$ cat src/rtl/fifo_rd_packer.sv
// Packs PACK consecutive FIFO read bytes (little-endian) into one output word,
// with flush support for partial words and a ready/valid handshake downstream.
module fifo_rd_packer #(
    parameter int DATAWIDTH = 8,
    parameter int PACK      = 4
) (
    input  logic                          rclk,
    input  logic                          rrst,
    input  logic [DATAWIDTH-1:0]          rdata,
    input  logic                          rempty,
    output logic                          rinc,
    input  logic                          flush,
    output logic [DATAWIDTH*PACK-1:0]     out_data,
    output logic [$clog2(PACK):0]         out_bytes,
    output logic                          out_valid,
    input  logic                          out_ready,
    output logic [15:0]                   word_cnt
);

    localparam int CW = $clog2(PACK);
    localparam int WW = DATAWIDTH * PACK;
    localparam logic [CW-1:0] CNT_LAST = CW'(PACK - 1);

    typedef enum logic {
        FILL = 1'b0,
        HOLD = 1'b1
    } state_e;

    state_e          state_q,     state_d;
    logic [CW-1:0]   cnt_q,       cnt_d;
    logic [WW-1:0]   asm_q,       asm_d;
    logic [WW-1:0]   out_data_q,  out_data_d;
    logic [CW:0]     out_bytes_q, out_bytes_d;
    logic            out_valid_q, out_valid_d;
    logic [15:0]     word_cnt_q,  word_cnt_d;

    logic            pop;
    logic            last_byte;
    logic [CW:0]     cnt_inc;
    logic [WW-1:0]   asm_merged;

    // Reset is folded in so the FIFO is never popped while rrst holds the state.
    assign rinc      = (state_q == FILL) & ~rempty & ~rrst;
    assign pop       = rinc;
    assign last_byte = (cnt_q == CNT_LAST);
    assign cnt_inc   = {1'b0, cnt_q} + (CW + 1)'(1);

    assign out_data  = out_data_q;
    assign out_bytes = out_bytes_q;
    assign out_valid = out_valid_q;
    assign word_cnt  = word_cnt_q;

    // Assembly register with the popped byte written into lane cnt.
    always_comb begin
        asm_merged = asm_q;
        for (int i = 0; i < PACK; i++) begin
            if (pop && (cnt_q == CW'(i))) begin
                asm_merged[i*DATAWIDTH +: DATAWIDTH] = rdata;
            end
        end
    end

    always_comb begin
        // NOTE: every output gets a default first so no path leaves it unassigned (no latch).
        state_d     = state_q;
        cnt_d       = cnt_q;
        asm_d       = asm_q;
        out_data_d  = out_data_q;
        out_bytes_d = out_bytes_q;
        out_valid_d = out_valid_q;
        word_cnt_d  = word_cnt_q;

        case (state_q)
            FILL: begin
                if (pop && (last_byte || flush)) begin
                    state_d     = HOLD;
                    cnt_d       = '0;
                    asm_d       = asm_merged;
                    out_data_d  = asm_merged;
                    out_bytes_d = cnt_inc;
                    out_valid_d = 1'b1;
                end else if (pop) begin
                    cnt_d = cnt_q + CW'(1);
                    asm_d = asm_merged;
                end else if (flush && (cnt_q != '0)) begin
                    // Lanes above cnt are still zero from the last clear.
                    state_d     = HOLD;
                    cnt_d       = '0;
                    out_data_d  = asm_q;
                    out_bytes_d = {1'b0, cnt_q};
                    out_valid_d = 1'b1;
                end
            end
            HOLD: begin
                if (out_ready) begin
                    state_d     = FILL;
                    out_valid_d = 1'b0;
                    asm_d       = '0;
                    word_cnt_d  = word_cnt_q + 16'd1;
                end
            end
            default: state_d = FILL;
        endcase
    end

    always_ff @(posedge rclk or posedge rrst) begin
        if (rrst) begin
            state_q     <= FILL;
            cnt_q       <= '0;
            asm_q       <= '0;
            out_data_q  <= '0;
            out_bytes_q <= '0;
            out_valid_q <= 1'b0;
            word_cnt_q  <= '0;
        end else begin
            // NOTE: non-blocking so every flop samples the pre-edge values of its peers.
            state_q     <= state_d;
            cnt_q       <= cnt_d;
            asm_q       <= asm_d;
            out_data_q  <= out_data_d;
            out_bytes_q <= out_bytes_d;
            out_valid_q <= out_valid_d;
            word_cnt_q  <= word_cnt_d;
        end
    end

    // A presented word must not change or vanish until it is taken.
    assert property (@(posedge rclk) disable iff (rrst)
        (out_valid_q && !out_ready) |=> (out_valid_q && $stable(out_data_q) && $stable(out_bytes_q)));

    assert property (@(posedge rclk) disable iff (rrst)
        (state_q == HOLD) |-> !rinc);

endmodule

$ cat config.mk
export PLATFORM = ihp-sg13g2
export DESIGN_NAME = fifo_rd_packer
export DESIGN_NICKNAME = d
export VERILOG_FILES = /design/src/rtl/fifo_rd_packer.sv
export SDC_FILE = /design/constraint.sdc
export NUM_CORES = 1
export LEC_CHECK = 0
export BUFFER_PORTS_ARGS = -buffer_cell sg13g2_buf_2
export CORE_UTILIZATION = 30
export DETAILED_ROUTE_END_ITERATION = 7
export GPL_ROUTABILITY_DRIVEN = 0
export PLACE_DENSITY_LB_ADDON = 0.3
export SKIP_CTS_REPAIR_TIMING = 1
export SYNTH_ARGS = -nofsm -noshare
export SYNTH_HDL_FRONTEND = slang
export SYNTH_SLANG_ARGS = --single-unit
$ cat constraint.sdc
create_clock -name rclk -period 5.8 [get_ports rclk]
set_input_delay 0.87 -clock rclk [delete_from_list [all_inputs] [get_ports rclk]]
set_output_delay 0.87 -clock rclk [all_outputs]
set_load 0.02 [all_outputs]
==> summary.md, run 1 <==
| Metric | Value |
|---|---|
| Via count of the first global-routing pass | `between 3000 and 4000` |
| Reg-to-Reg End | `out_data[31]` |
| Leftover overflow at the end of global routing | `0` |
| Slew Limit Headroom | `a little under three quarters` |
| Failing checks | `fanout limit` |
| First-pass GRT wire length | `between 20000 and 25000 µm` |
| Maximum ir drop on the vdd rail | `1.870 mV` |
| Number of antenna violations at the first check in global routing | `0` |
| Cell breakdown of the critical path | `buf_2 -> nor3_2 -> buf_2` |
| Metal4 Usage GRT | `0.06193%` |
| Core region area | `about 23000 µm²` |
| Number of nets in the finished design | `just over 500` |
| Setup slack of the most critical reg-to-reg path | `4200 ps` |
| Synthesized area divided by synthesized cell count | `about 18 µm²` |
| FF-to-FF Start | `state_q` |
| Final std cell area, no fill | `8617 µm²` |
| Most common flop cell mapped by yosys | `dfrbpq_1` |
| Crit path from | `rempty` |
| Required arrival time at the worst endpoint | `about 4900 ps` |
| Max Fanout on Critical Path | `3` |
| CTS tree | `done` |
| Number of levels in the clock H-tree | `4` |
| Number of cells on the worst reg-to-reg path | `7` |
| Syn Std Cell Area | `roughly 7000 µm²` |
| Synth unique cells | `27` |
| Category of the worst setup path capture point | `output port` |
| WP data arrival | `around 1200 ps` |
| Total Metal3 wirelength after detailed routing | `6530 µm` |
| Area of the multi-input gates | `2326 µm²` |
| Number of top-level design ports | `66` |
| Vias post-DR | `~3000` |
| Final period utilization | `between 30% and 40%` |
| Metal2 usage in global routing | `between 10% and 20%` |
| Worst-skew pair later-pin latency | `between 200 and 300 ps` |
| Worst clock skew | `just under 5 ps` |
| Root Buffer Master | `buf_8` |
| Class of the most critical hold timing path | `reg2reg` |
| Initial DRT Pass Iterations | `4` |
| Cell Pwr Density | `231.2 nW/µm²` |
| Count of port buffers added during placement | `65` |
| Post-synthesis sequential element count | `just under 90` |
| Max frequency | `about 490 MHz` |
| Slowest CP cell | `buf_2` |
| Clock Sinks | `a little under 90` |
| Max Slew Vio Count | `0` |
| Number of inserted diodes | `0` |
| Ratio of cells with drive above 1 in the final layout | `between 15 and 20%` |
| Pin slew with the least headroom to its limit | `723.1 ps` |
| GRT Util Overall | `about 5.5%` |
| Number of buffers and inverters on the critical path | `2` |
| Chip Height | `189.7 µm` |
| Synthesized netlist net count | `just over 400` |
| Vias/cell | `roughly 6.0` |
| Post-Route Setup TNS | `0 ps` |
| Busiest layer in global routing | `Metal2` |
| FP Rows | `40` |
| Setup Viol. Count Final | `0` |
| Cell leakage power | `between 0.9 and 1 µW` |
| Post-Route WL | `14180 µm` |
| Metal4 Wirelength | `around 240 µm` |
| DR iter-0 viols | `approximately 230` |
| Final critical-path required period | `2042 ps` |
| Maximum Capacitance Violations | `0` |
| CP Class | `in2out` |
| Final hold violation count | `0` |
| Area enclosed by the die boundary | `35990 µm²` |
| Maximum root-to-sink buffer count | `2` |
| Most common cell after layout, fill and taps aside | `dfrbpq_1` |
| Chip width | `about 190 µm` |
| Placed standard-cell area | `~7800 µm²` |
| Routed length on Metal2 | `about 7400 µm` |
| Initial cell density of the core | `between 30 and 40%` |
| Result of the run | `complete, but fails checks` |
| Cell class contributing the biggest share of worst-path delay | `buffers and inverters` |
| Worst Hold Slack | `287.9 ps` |
| Global routing usage on Metal3 | `a little under a tenth` |
| Commonest cells after routing, fill and taps aside | `dfrbpq_1, inv_1, buf_2` |
| Number of cells produced by synthesis | `396` |
| Number of warnings reported in the yosys synthesis log | `1` |
| CTS clk-pin slew, worst paths | `approximately 30 ps` |
| Critical path launch point type | `primary input` |
| Start point of the worst min-delay path | `word_cnt[15]` |
| Proportion of synthesized chip area in sequential cells | `about three fifths` |
| Clock buffers created by TritonCTS | `17` |
| Largest net degree at the start of global routing | `17` |
| Number of max-fanout violations in the final report | `1` |
| Post-synthesis to final-layout area growth | `19.98%` |
| Sequential cell area | `4262 µm²` |
| Antenna Nets Post-Route | `0` |
| Remaining design rule violation count | `0` |
| Cells on Worst Hold Path | `1` |
| RSZ-0062 raised after global routing | `false` |
| Delay of the slowest cell on the worst path | `about 120 ps` |
| Tapcells inserted | `0` |
| Worst Hold Path EP | `word_cnt[15]` |
| Layout fillers | `~1500` |
| Post-detailed-route wirelength per cell | `28.19 µm` |
| HPWL Detailed | `between 10000 and 15000 µm` |
| Most numerous cell on the critical path | `buf_2` |
| Core Util, Final | `36.99%` |
[logic make-up after synthesis]
family	synth area share, %
flops	59.35
compound gates	11.52
xor+xnor	3.436
mux	4.042
simple gates	13.39
buf+inv	8.262
[worst max-delay path by stage]
stage,to,slack [ps],depth (start not counted)
finish,rinc,3760,3
global route,rinc,3710,3
CTS,rinc,3740,3
detailed placement,out_data[31],3510,8
global placement,out_data[31],3580,8
floorplan,asm_q[0],3220,1
[worst reg2reg max path, delay by kind of cell (launching register included)]
kind / cells / stage delay (ps)
buffers and inverters: 3 / 600
AND/OR/NAND/NOR: 2 / 340
flip-flops: 1 / 230
multiplexers: 2 / 310
[cell type report]
cell class | count | area share (%)
Clock inverter | 9 | 0.5685
Sequential cell | 87 | 49.46
Timing Repair Buffer | 100 | 9.792
Multi-Input combinational cell | 219 | 27.00
Inverter | 71 | 4.485
Clock buffer | 17 | 8.697
[registers in the layout (all words and copies together) (netlist names)]
name and count:
asm_q 32, out_data 32, word_cnt 16, out_bytes 3, cnt_q 2, out_valid 1, state_q 1
[layer usage]
| metal | vias up | part of all wire (%) |
|---|---|---|
| Metal5 | - | 0 |
| Metal4 | 0 | 1.7 |
| Metal3 | 37 | 46 |
| Metal2 | 1365 | 52 |
| Metal1 | 1600 | - |
[Yosys cell counts, types with 4 or more instances]
cell	instances	area, µm²
a221oi_1	26	377.4
inv_1	71	386.5
buf_4	4	58.06
and2_1	4	36.29
nand2_1	33	239.5
xnor2_1	16	232.2
mux2_1	16	290.3
nand3_1	25	226.8
o21ai_1	38	344.7
nor2_1	28	203.2
nand4_1	5	54.43
dfrbpq_1	87	4262
buf_1	9	65.32
buf_2	4	36.29
a21oi_1	5	45.36
nor2b_1	4	36.29
[power breakdown]
| part | total [µW] | internal, µW | switching, µW |
|---|---|---|---|
| Sequential | 1070 | 1010 | 60.9 |
| Combinational | 317 | 130 | 187 |
| Clock | 603 | 417 | 185 |
| Total | 1990 | 1560 | 434 |
[stage by stage]
step	setup WS, ps	cells	total power [µW]
4_1_cts	3745	503	2014
2_1_floorplan	3217	396	1259
6_report	3758	503	1992
3_3_place_gp	3576	477	1398
3_5_place_dp	3511	477	1406
5_1_grt	3713	503	2078
Power figures use the tool's default switching activity.
==> inputs of run 2 (changes only) <==
- clock period: 5.8 -> 1.72 ns (I/O delays scaled with it)
==> run 2 against run 1 <==
The run still ends with fanout limit unresolved. Combinational power rose to 3.4 times the previous value. Register-to-register slack got worse by 3800 ps. Clock power rose to 3.4 times the previous value. Cell count rose by 1.4%. Via count up 1.9%. Global-route usage up 0.15 points. Clock-buffer cell count unchanged. Worst setup slack got worse by 3300 ps. Total power grew to 3.4 times the previous value. Hold slack got worse by 130 ps. First-iteration DRC count down 9.6%. Critical path type is now reg2reg. Critical endpoint is now out_data[9]. Largest power group unchanged.
==> summary.md, run 2 (same netlist as run 1, synthesis figures left out) <==
| Metric | Value |
|---|---|
| Maximum Capacitance Violations | `0 (unchanged)` |
| Required arrival time at the worst endpoint | `1860 ps (-3070 ps)` |
| DR iter-0 viols | `207 (-9.6%)` |
| Final period utilization | `74.80%` |
| Chip width | `189.7 µm (unchanged)` |
| Total chip power | `6757 µW (+240%)` |
| Setup Viol. Count Final | `0 (unchanged)` |
| Largest net degree at the start of global routing | `17 (unchanged)` |
| Routed length on Metal2 | `7945 µm (+7.2%)` |
| Class of the most critical hold timing path | `in2reg` |
| Remaining design rule violation count | `0 (unchanged)` |
| Number of max-fanout violations in the final report | `1 (unchanged)` |
| Maximum ir drop on the vdd rail | `4.721 mV (+150%)` |
| Initial DRT Pass Iterations | `4 (unchanged)` |
| Max frequency | `between 700 and 800 MHz` |
| Antenna Nets Post-Route | `0 (unchanged)` |
| Commonest cells after routing, fill and taps aside | `dfrbpq_1, inv_1, buf_2` |
| Vias post-DR | `3058 (+1.9%)` |
| Number of antenna violations at the first check in global routing | `0 (unchanged)` |
| Maximum root-to-sink buffer count | `2 (unchanged)` |
| Vias/cell | `5.996 (+0.47%)` |
| Number of nets in the finished design | `516 (+1.4%)` |
| Cell leakage power | `0.9603 µW (-0.56%)` |
| Category of the worst setup path capture point | `register` |
| Final std cell area, no fill | `8695 µm² (+0.91%)` |
| Number of levels in the clock H-tree | `4 (unchanged)` |
| Placed standard-cell area | `7896 µm² (+1.0%)` |
| Area enclosed by the die boundary | `35990 µm² (unchanged)` |
| Chip Height | `189.7 µm (unchanged)` |
| Worst-skew pair later-pin latency | `300 ps (about the same)` |
| Number of top-level design ports | `66 (unchanged)` |
| Post-detailed-route wirelength per cell | `28.85 µm (+2.3%)` |
| Tapcells inserted | `0 (unchanged)` |
| Placement Setup Slack | `344.7 ps (-3167 ps)` |
| Initial cell density of the core | `30.83% (unchanged)` |
| RSZ-0062 raised after global routing | `false` |
| Ratio of cells with drive above 1 in the final layout | `18.24% (+0.54 points)` |
| Metal4 Wirelength | `187 µm (-22%)` |
| Core Util, Final | `37.32% (+0.33 points)` |
| Final hold violation count | `0 (unchanged)` |
| Leftover overflow at the end of global routing | `0 (unchanged)` |
| Clock Sinks | `87 (unchanged)` |
| Final critical-path required period | `1287 ps` |
| FP Rows | `40 (unchanged)` |
| Post-synthesis to final-layout area growth | `21.07%` |
| Via count of the first global-routing pass | `3239 (+0.84%)` |
| Clock buffers created by TritonCTS | `17 (unchanged)` |
| Root Buffer Master | `buf_8` |
| WP data arrival | `1430 ps (+260 ps)` |
| Cell Pwr Density | `777.2 nW/µm² (+240%)` |
| Most common cell after layout, fill and taps aside | `dfrbpq_1` |
| CTS tree | `done` |
| Number of inserted diodes | `0 (unchanged)` |
| HPWL Detailed | `11040 µm (+0.85%)` |
| Failing checks | `fanout limit` |
| Post-Route WL | `14720 µm (+3.8%)` |
| Max Slew Vio Count | `0 (unchanged)` |
| Final WS setup | `433.4 ps (-3325 ps)` |
| First-pass GRT wire length | `22560 µm (+1.3%)` |
| Slew Limit Headroom | `84.83% (+14 points)` |
| CP Class | `reg2reg` |
| Critical path launch point type | `register` |
| Worst clock skew | `4.591 ps (-0.2687 ps)` |
| GRT Util Overall | `5.661% (+0.15 points)` |
| Count of port buffers added during placement | `65 (unchanged)` |
| Post-Route Setup TNS | `0 ps (unchanged)` |
| Max Fanout on Critical Path | `8 (+5)` |
| Total Metal3 wirelength after detailed routing | `6584 µm (+0.83%)` |
| CTS clk-pin slew, worst paths | `30 ps (about the same)` |
| Result of the run | `complete, but fails checks` |
| Core region area | `23300 µm² (unchanged)` |
| Pin slew with the least headroom to its limit | `380.4 ps (-342.7 ps)` |
-- run 2: layer usage --
metal,up-vias,share of wire (%),GRT usage [%]
Metal5,-,0,0
Metal4,0,1.3,0
Metal3,40,45,9.241
Metal2,1401,54,13.89
Metal1,1617,-,-
-- run 2: stage by stage --
stage               hold slack (ps)  cells
floorplan                     266.7    396
finish                        153.6    510
global route                  154.0    510
CTS                           132.9    510
global placement              270.2    484
detailed placement            276.4    484
-- run 2: cell type report --
class	count	area, µm²
clock buffer	17	749.3
timing repair buffer	107	919.9
inverter	71	388.3
clock inverter	9	48.99
sequential	87	4262
multi-input combinational	219	2326
fill	1481	14600
-- run 2: critical path: stages, from the launching register on --
cell      delay [ps]
dfrbpq_1         240
buf_1            190
nor2b_1          140
a21oi_1           90
a21oi_1          320
a221oi_1         150
-- run 2: worst paths after layout --
path,from,endpoint,slack (ps),cells past startpoint
setup / recovery,cnt_q[0],out_data[9],430,5
hold / removal,out_ready,state_q,150,2
setup reg to reg,cnt_q[0],out_data[9],430,5
hold reg to reg,word_cnt[15],word_cnt[15],280,1
max in group asynchronous,rrst,asm_q[21],970,4
min in group asynchronous,rrst,asm_q[5],410,3
-- run 2: report_power, final --
part	internal, µW	switching (µW)
logic	447	639
registers	3410	214
clock network	1410	642
==> inputs of run 3 (changes only) <==
- ABC_AREA: unset -> 1
- clock period: 1.72 -> 1.1 ns (I/O delays scaled with it)
==> run 3 against run 2 <==
The flow finishes with violations (fanout limit, setup timing). Clock power rose by 61%. Largest cell class unchanged. Critical path depth did not move. Sequential cell count did not move. Global-route usage rose by 0.14 points. Clock skew rose by 14 ps. Highest routed layer unchanged.
==> summary.md, run 3 <==
| Metric | Value |
|---|---|
| HPWL Detailed | `11780 µm (+6.7%)` |
| Number of cells produced by synthesis | `415 (+4.8%)` |
| Placed Cells incl. Taps | `544 (+12%)` |
| Proportion of synthesized chip area in sequential cells | `59.06% (-0.29 points)` |
| Pin slew with the least headroom to its limit | `210.8 ps (-169.6 ps)` |
| FF-to-FF Start | `state_q` |
| Category of the worst setup path capture point | `output port` |
| First-pass GRT wire length | `23970 µm (+6.2%)` |
| Critical path launch point type | `register` |
| Maximum ir drop on the vdd rail | `15.40 mV (+230%)` |
| Count of port buffers added during placement | `65 (unchanged)` |
| Post-Route Setup TNS | `-33.54 ps (-33.54 ps)` |
| Reg-to-Reg End | `out_data[12]` |
| Initial cell density of the core | `30.89% (+0.060 points)` |
| Tapcells inserted | `0 (unchanged)` |
| Class of the most critical hold timing path | `in2reg` |
| Most frequently used cell type in the post-synthesis netlist | `dfrbpq_1` |
| Part of the total power dissipated in sequential elements | `48.1% (-5.5 points)` |
| Relative contribution of combinational cells to total power | `24.5% (+8.4 points)` |
| Number of levels in the clock H-tree | `4 (unchanged)` |
| Cell Pwr Density | `1190 nW/µm² (+53%)` |
| Final WS setup | `-33.54 ps (-466.9 ps)` |
| Area of the multi-input gates | `2791 µm² (+20%)` |
| Synth unique cells | `26 (-3.7%)` |
| Synthesized area divided by synthesized cell count | `17.39 µm² (-4.1%)` |
| Final critical-path required period | `roughly 1100 ps` |
| Vias post-DR | `3513 (+15%)` |
| Chip Height | `190.1 µm (+0.21%)` |
| Start point of the worst min-delay path | `flush` |
| Layout fillers | `1417 (-4.3%)` |
| Maximum root-to-sink buffer count | `2 (unchanged)` |
| FP Rows | `40 (unchanged)` |
| Post-detailed-route wirelength per cell | `26.24 µm (-9.1%)` |
| Antenna Nets Post-Route | `0 (unchanged)` |
| CTS tree | `done` |
| Ratio of cells with drive above 1 in the final layout | `32.50% (+14 points)` |
| Cell leakage power | `0.9077 µW (-5.5%)` |
| Synthesized netlist net count | `428 (+4.6%)` |
| Setup slack of the most critical reg-to-reg path | `0 ps (-430 ps)` |
| Number of max-fanout violations in the final report | `1 (unchanged)` |
| Final hold violation count | `0 (unchanged)` |
| Relative contribution of the clock network to total power | `27.4% (-2.9 points)` |
| Final std cell area, no fill | `10130 µm² (+17%)` |
| Max frequency | `882.2 MHz` |
| Leftover overflow at the end of global routing | `0 (unchanged)` |
| Worst Hold Path EP | `out_bytes[0]` |
| Vias/cell | `5.884 (-1.9%)` |
| Largest area contributor in the netlist | `dfrbpq_1` |
| Remaining design rule violation count | `0 (unchanged)` |
| Area enclosed by the die boundary | `36140 µm² (+0.41%)` |
| Maximum Capacitance Violations | `0 (unchanged)` |
| Worst clock skew | `18.63 ps (+14.04 ps)` |
| Setup Viol. Count Final | `1 (+1)` |
| Core Util, Final | `43.35% (+6.0 points)` |
| Post-Route WL | `15670 µm (+6.4%)` |
| Number of antenna violations at the first check in global routing | `0 (unchanged)` |
| Number of top-level design ports | `66 (unchanged)` |
| Net switching fraction of the power | `24.79% (+2.7 points)` |
| Clock buffers created by TritonCTS | `17 (unchanged)` |
| Worst-skew pair later-pin latency | `300 ps (about the same)` |
| RSZ-0062 raised after global routing | `true` |
| Max Fanout on Critical Path | `7 (-1)` |
| Worst Hold Slack | `75.08 ps (-78.49 ps)` |
| GRT Util Overall | `5.801% (+0.14 points)` |
| Failing checks | `fanout limit, setup timing` |
| Via count of the first global-routing pass | `3572 (+10%)` |
| Final period utilization | `103.0%` |
| WP data arrival | `970 ps (-460 ps)` |
| Chip width | `190.1 µm (+0.21%)` |
| P_sw | `2989 µW (+100%)` |
| Core region area | `23370 µm² (+0.31%)` |
| CTS clk-pin slew, worst paths | `30 ps (about the same)` |
| Result of the run | `complete, but fails checks` |
| Cell internal power dissipation | `9067 µW (+72%)` |
| Placed standard-cell area | `8568 µm² (+8.5%)` |
| Largest net degree at the start of global routing | `17 (unchanged)` |
| Post-synthesis sequential element count | `87 (unchanged)` |
| Number of nets in the finished design | `597 (+16%)` |
| Required arrival time at the worst endpoint | `940 ps (-920 ps)` |
| Non-filler instance count after layout | `597 (+17%)` |
| Most common cell after layout, fill and taps aside | `buf_2` |
| Max Slew Vio Count | `0 (unchanged)` |
| Number of warnings reported in the yosys synthesis log | `1 (unchanged)` |
| Number of inserted diodes | `0 (unchanged)` |
| Most common flop cell mapped by yosys | `dfrbpq_1` |
| Syn Std Cell Area | `7218 µm² (+0.51%)` |
| CP Class | `reg2out` |
| Commonest cells after routing, fill and taps aside | `buf_2, dfrbpq_1, o21ai_1` |
| Synth area leaders | `dfrbpq_1, o21ai_1, nand2_1` |
| DR iter-0 viols | `192 (-7.2%)` |
| Root Buffer Master | `buf_8` |
| Cells on Worst Hold Path | `3 (+1)` |
| Synth top area share | `59.06% (-0.29 points)` |
| Post-synthesis to final-layout area growth | `40.37%` |
| Slew Limit Headroom | `91.59% (+6.8 points)` |
| Leading post-synthesis cells by instance count | `dfrbpq_1, o21ai_1, nand2_1` |
| Clock Sinks | `87 (unchanged)` |
| Initial DRT Pass Iterations | `4 (unchanged)` |
| Sequential cell area | `4280 µm² (+0.43%)` |
| Number of cells on the worst reg-to-reg path | `8 (+3)` |
## run 3: cell types whose count changed after synthesis, sizes merged, moves of 9 or more
cell	previous run	this run
a22oi	2	25
inv	71	25
xnor2	16	7
nand2	36	57
a21oi	5	37
nor2	29	13
o21ai	38	63
nand2b	2	18
a221oi	26	0
## run 3: cell type report
class                   instances  share of cell area [%]
clock buffers                  23                   7.826
clock inverters                 9                  0.4835
inverters                      25                   1.612
multi-input cells             279                   27.54
flip-flops and latches         87                   42.25
repair buffers                174                   20.29
## run 3: per-stage QoR
stage	setup WS, ps	total power (µW)
after detailed placement	-107.7	8432
after floorplan	-35.38	7243
after global routing	-122.1	12610
after global placement	-79.72	8375
final	-33.54	12060
after CTS	-185.5	11770
## run 3: worst max path at each step
stage                     startpoint           end  slack, ps  cells after the start
after floorplan                 rrst  out_data[28]        -40                      9
after global routing         state_q          rinc       -120                      5
after CTS                    state_q          rinc       -190                      5
final                        state_q          rinc        -30                      5
after global placement          rrst   out_data[7]        -80                      9
after detailed placement        rrst  out_data[16]       -110                     11
## run 3: kinds of logic (layout without fill, tap and decap cells)
group,after synthesis,after routing,share of synthesized area (%)
simple gates,133,133,15.31
buf+inv,49,231,4.626
mux,8,8,2.011
compound gates,126,126,16.58
flops,87,87,59.06
xor+xnor,12,12,2.414
## run 3: power by group through the flow
stage / registers (µW) / logic, µW / clock network [µW]
CTS: 5780 / 2630 / 3360
floorplan: 6070 / 1170 / 0
finish: 5800 / 2950 / 3300
global route: 5870 / 3250 / 3480
global placement: 5790 / 2580 / 0
detailed placement: 5820 / 2610 / 0
## run 3: layer usage
| metal | wire, µm | up-vias | global-route usage, % |
|---|---|---|---|
| Metal2 | 8492 | 1640 | 14.23 |
| Metal3 | 7034 | 25 | 9.467 |
| Metal1 | - | 1848 | - |
| Metal4 | 139 | 0 | 0 |
| Metal5 | 0 | - | 0 |
## run 3: critical path, stage by stage (launching register included)
cell and delay, ps:
dfrbpq_2 180, nor3_2 90, buf_8 110, buf_2 100
buf_8 90, buf_2 100
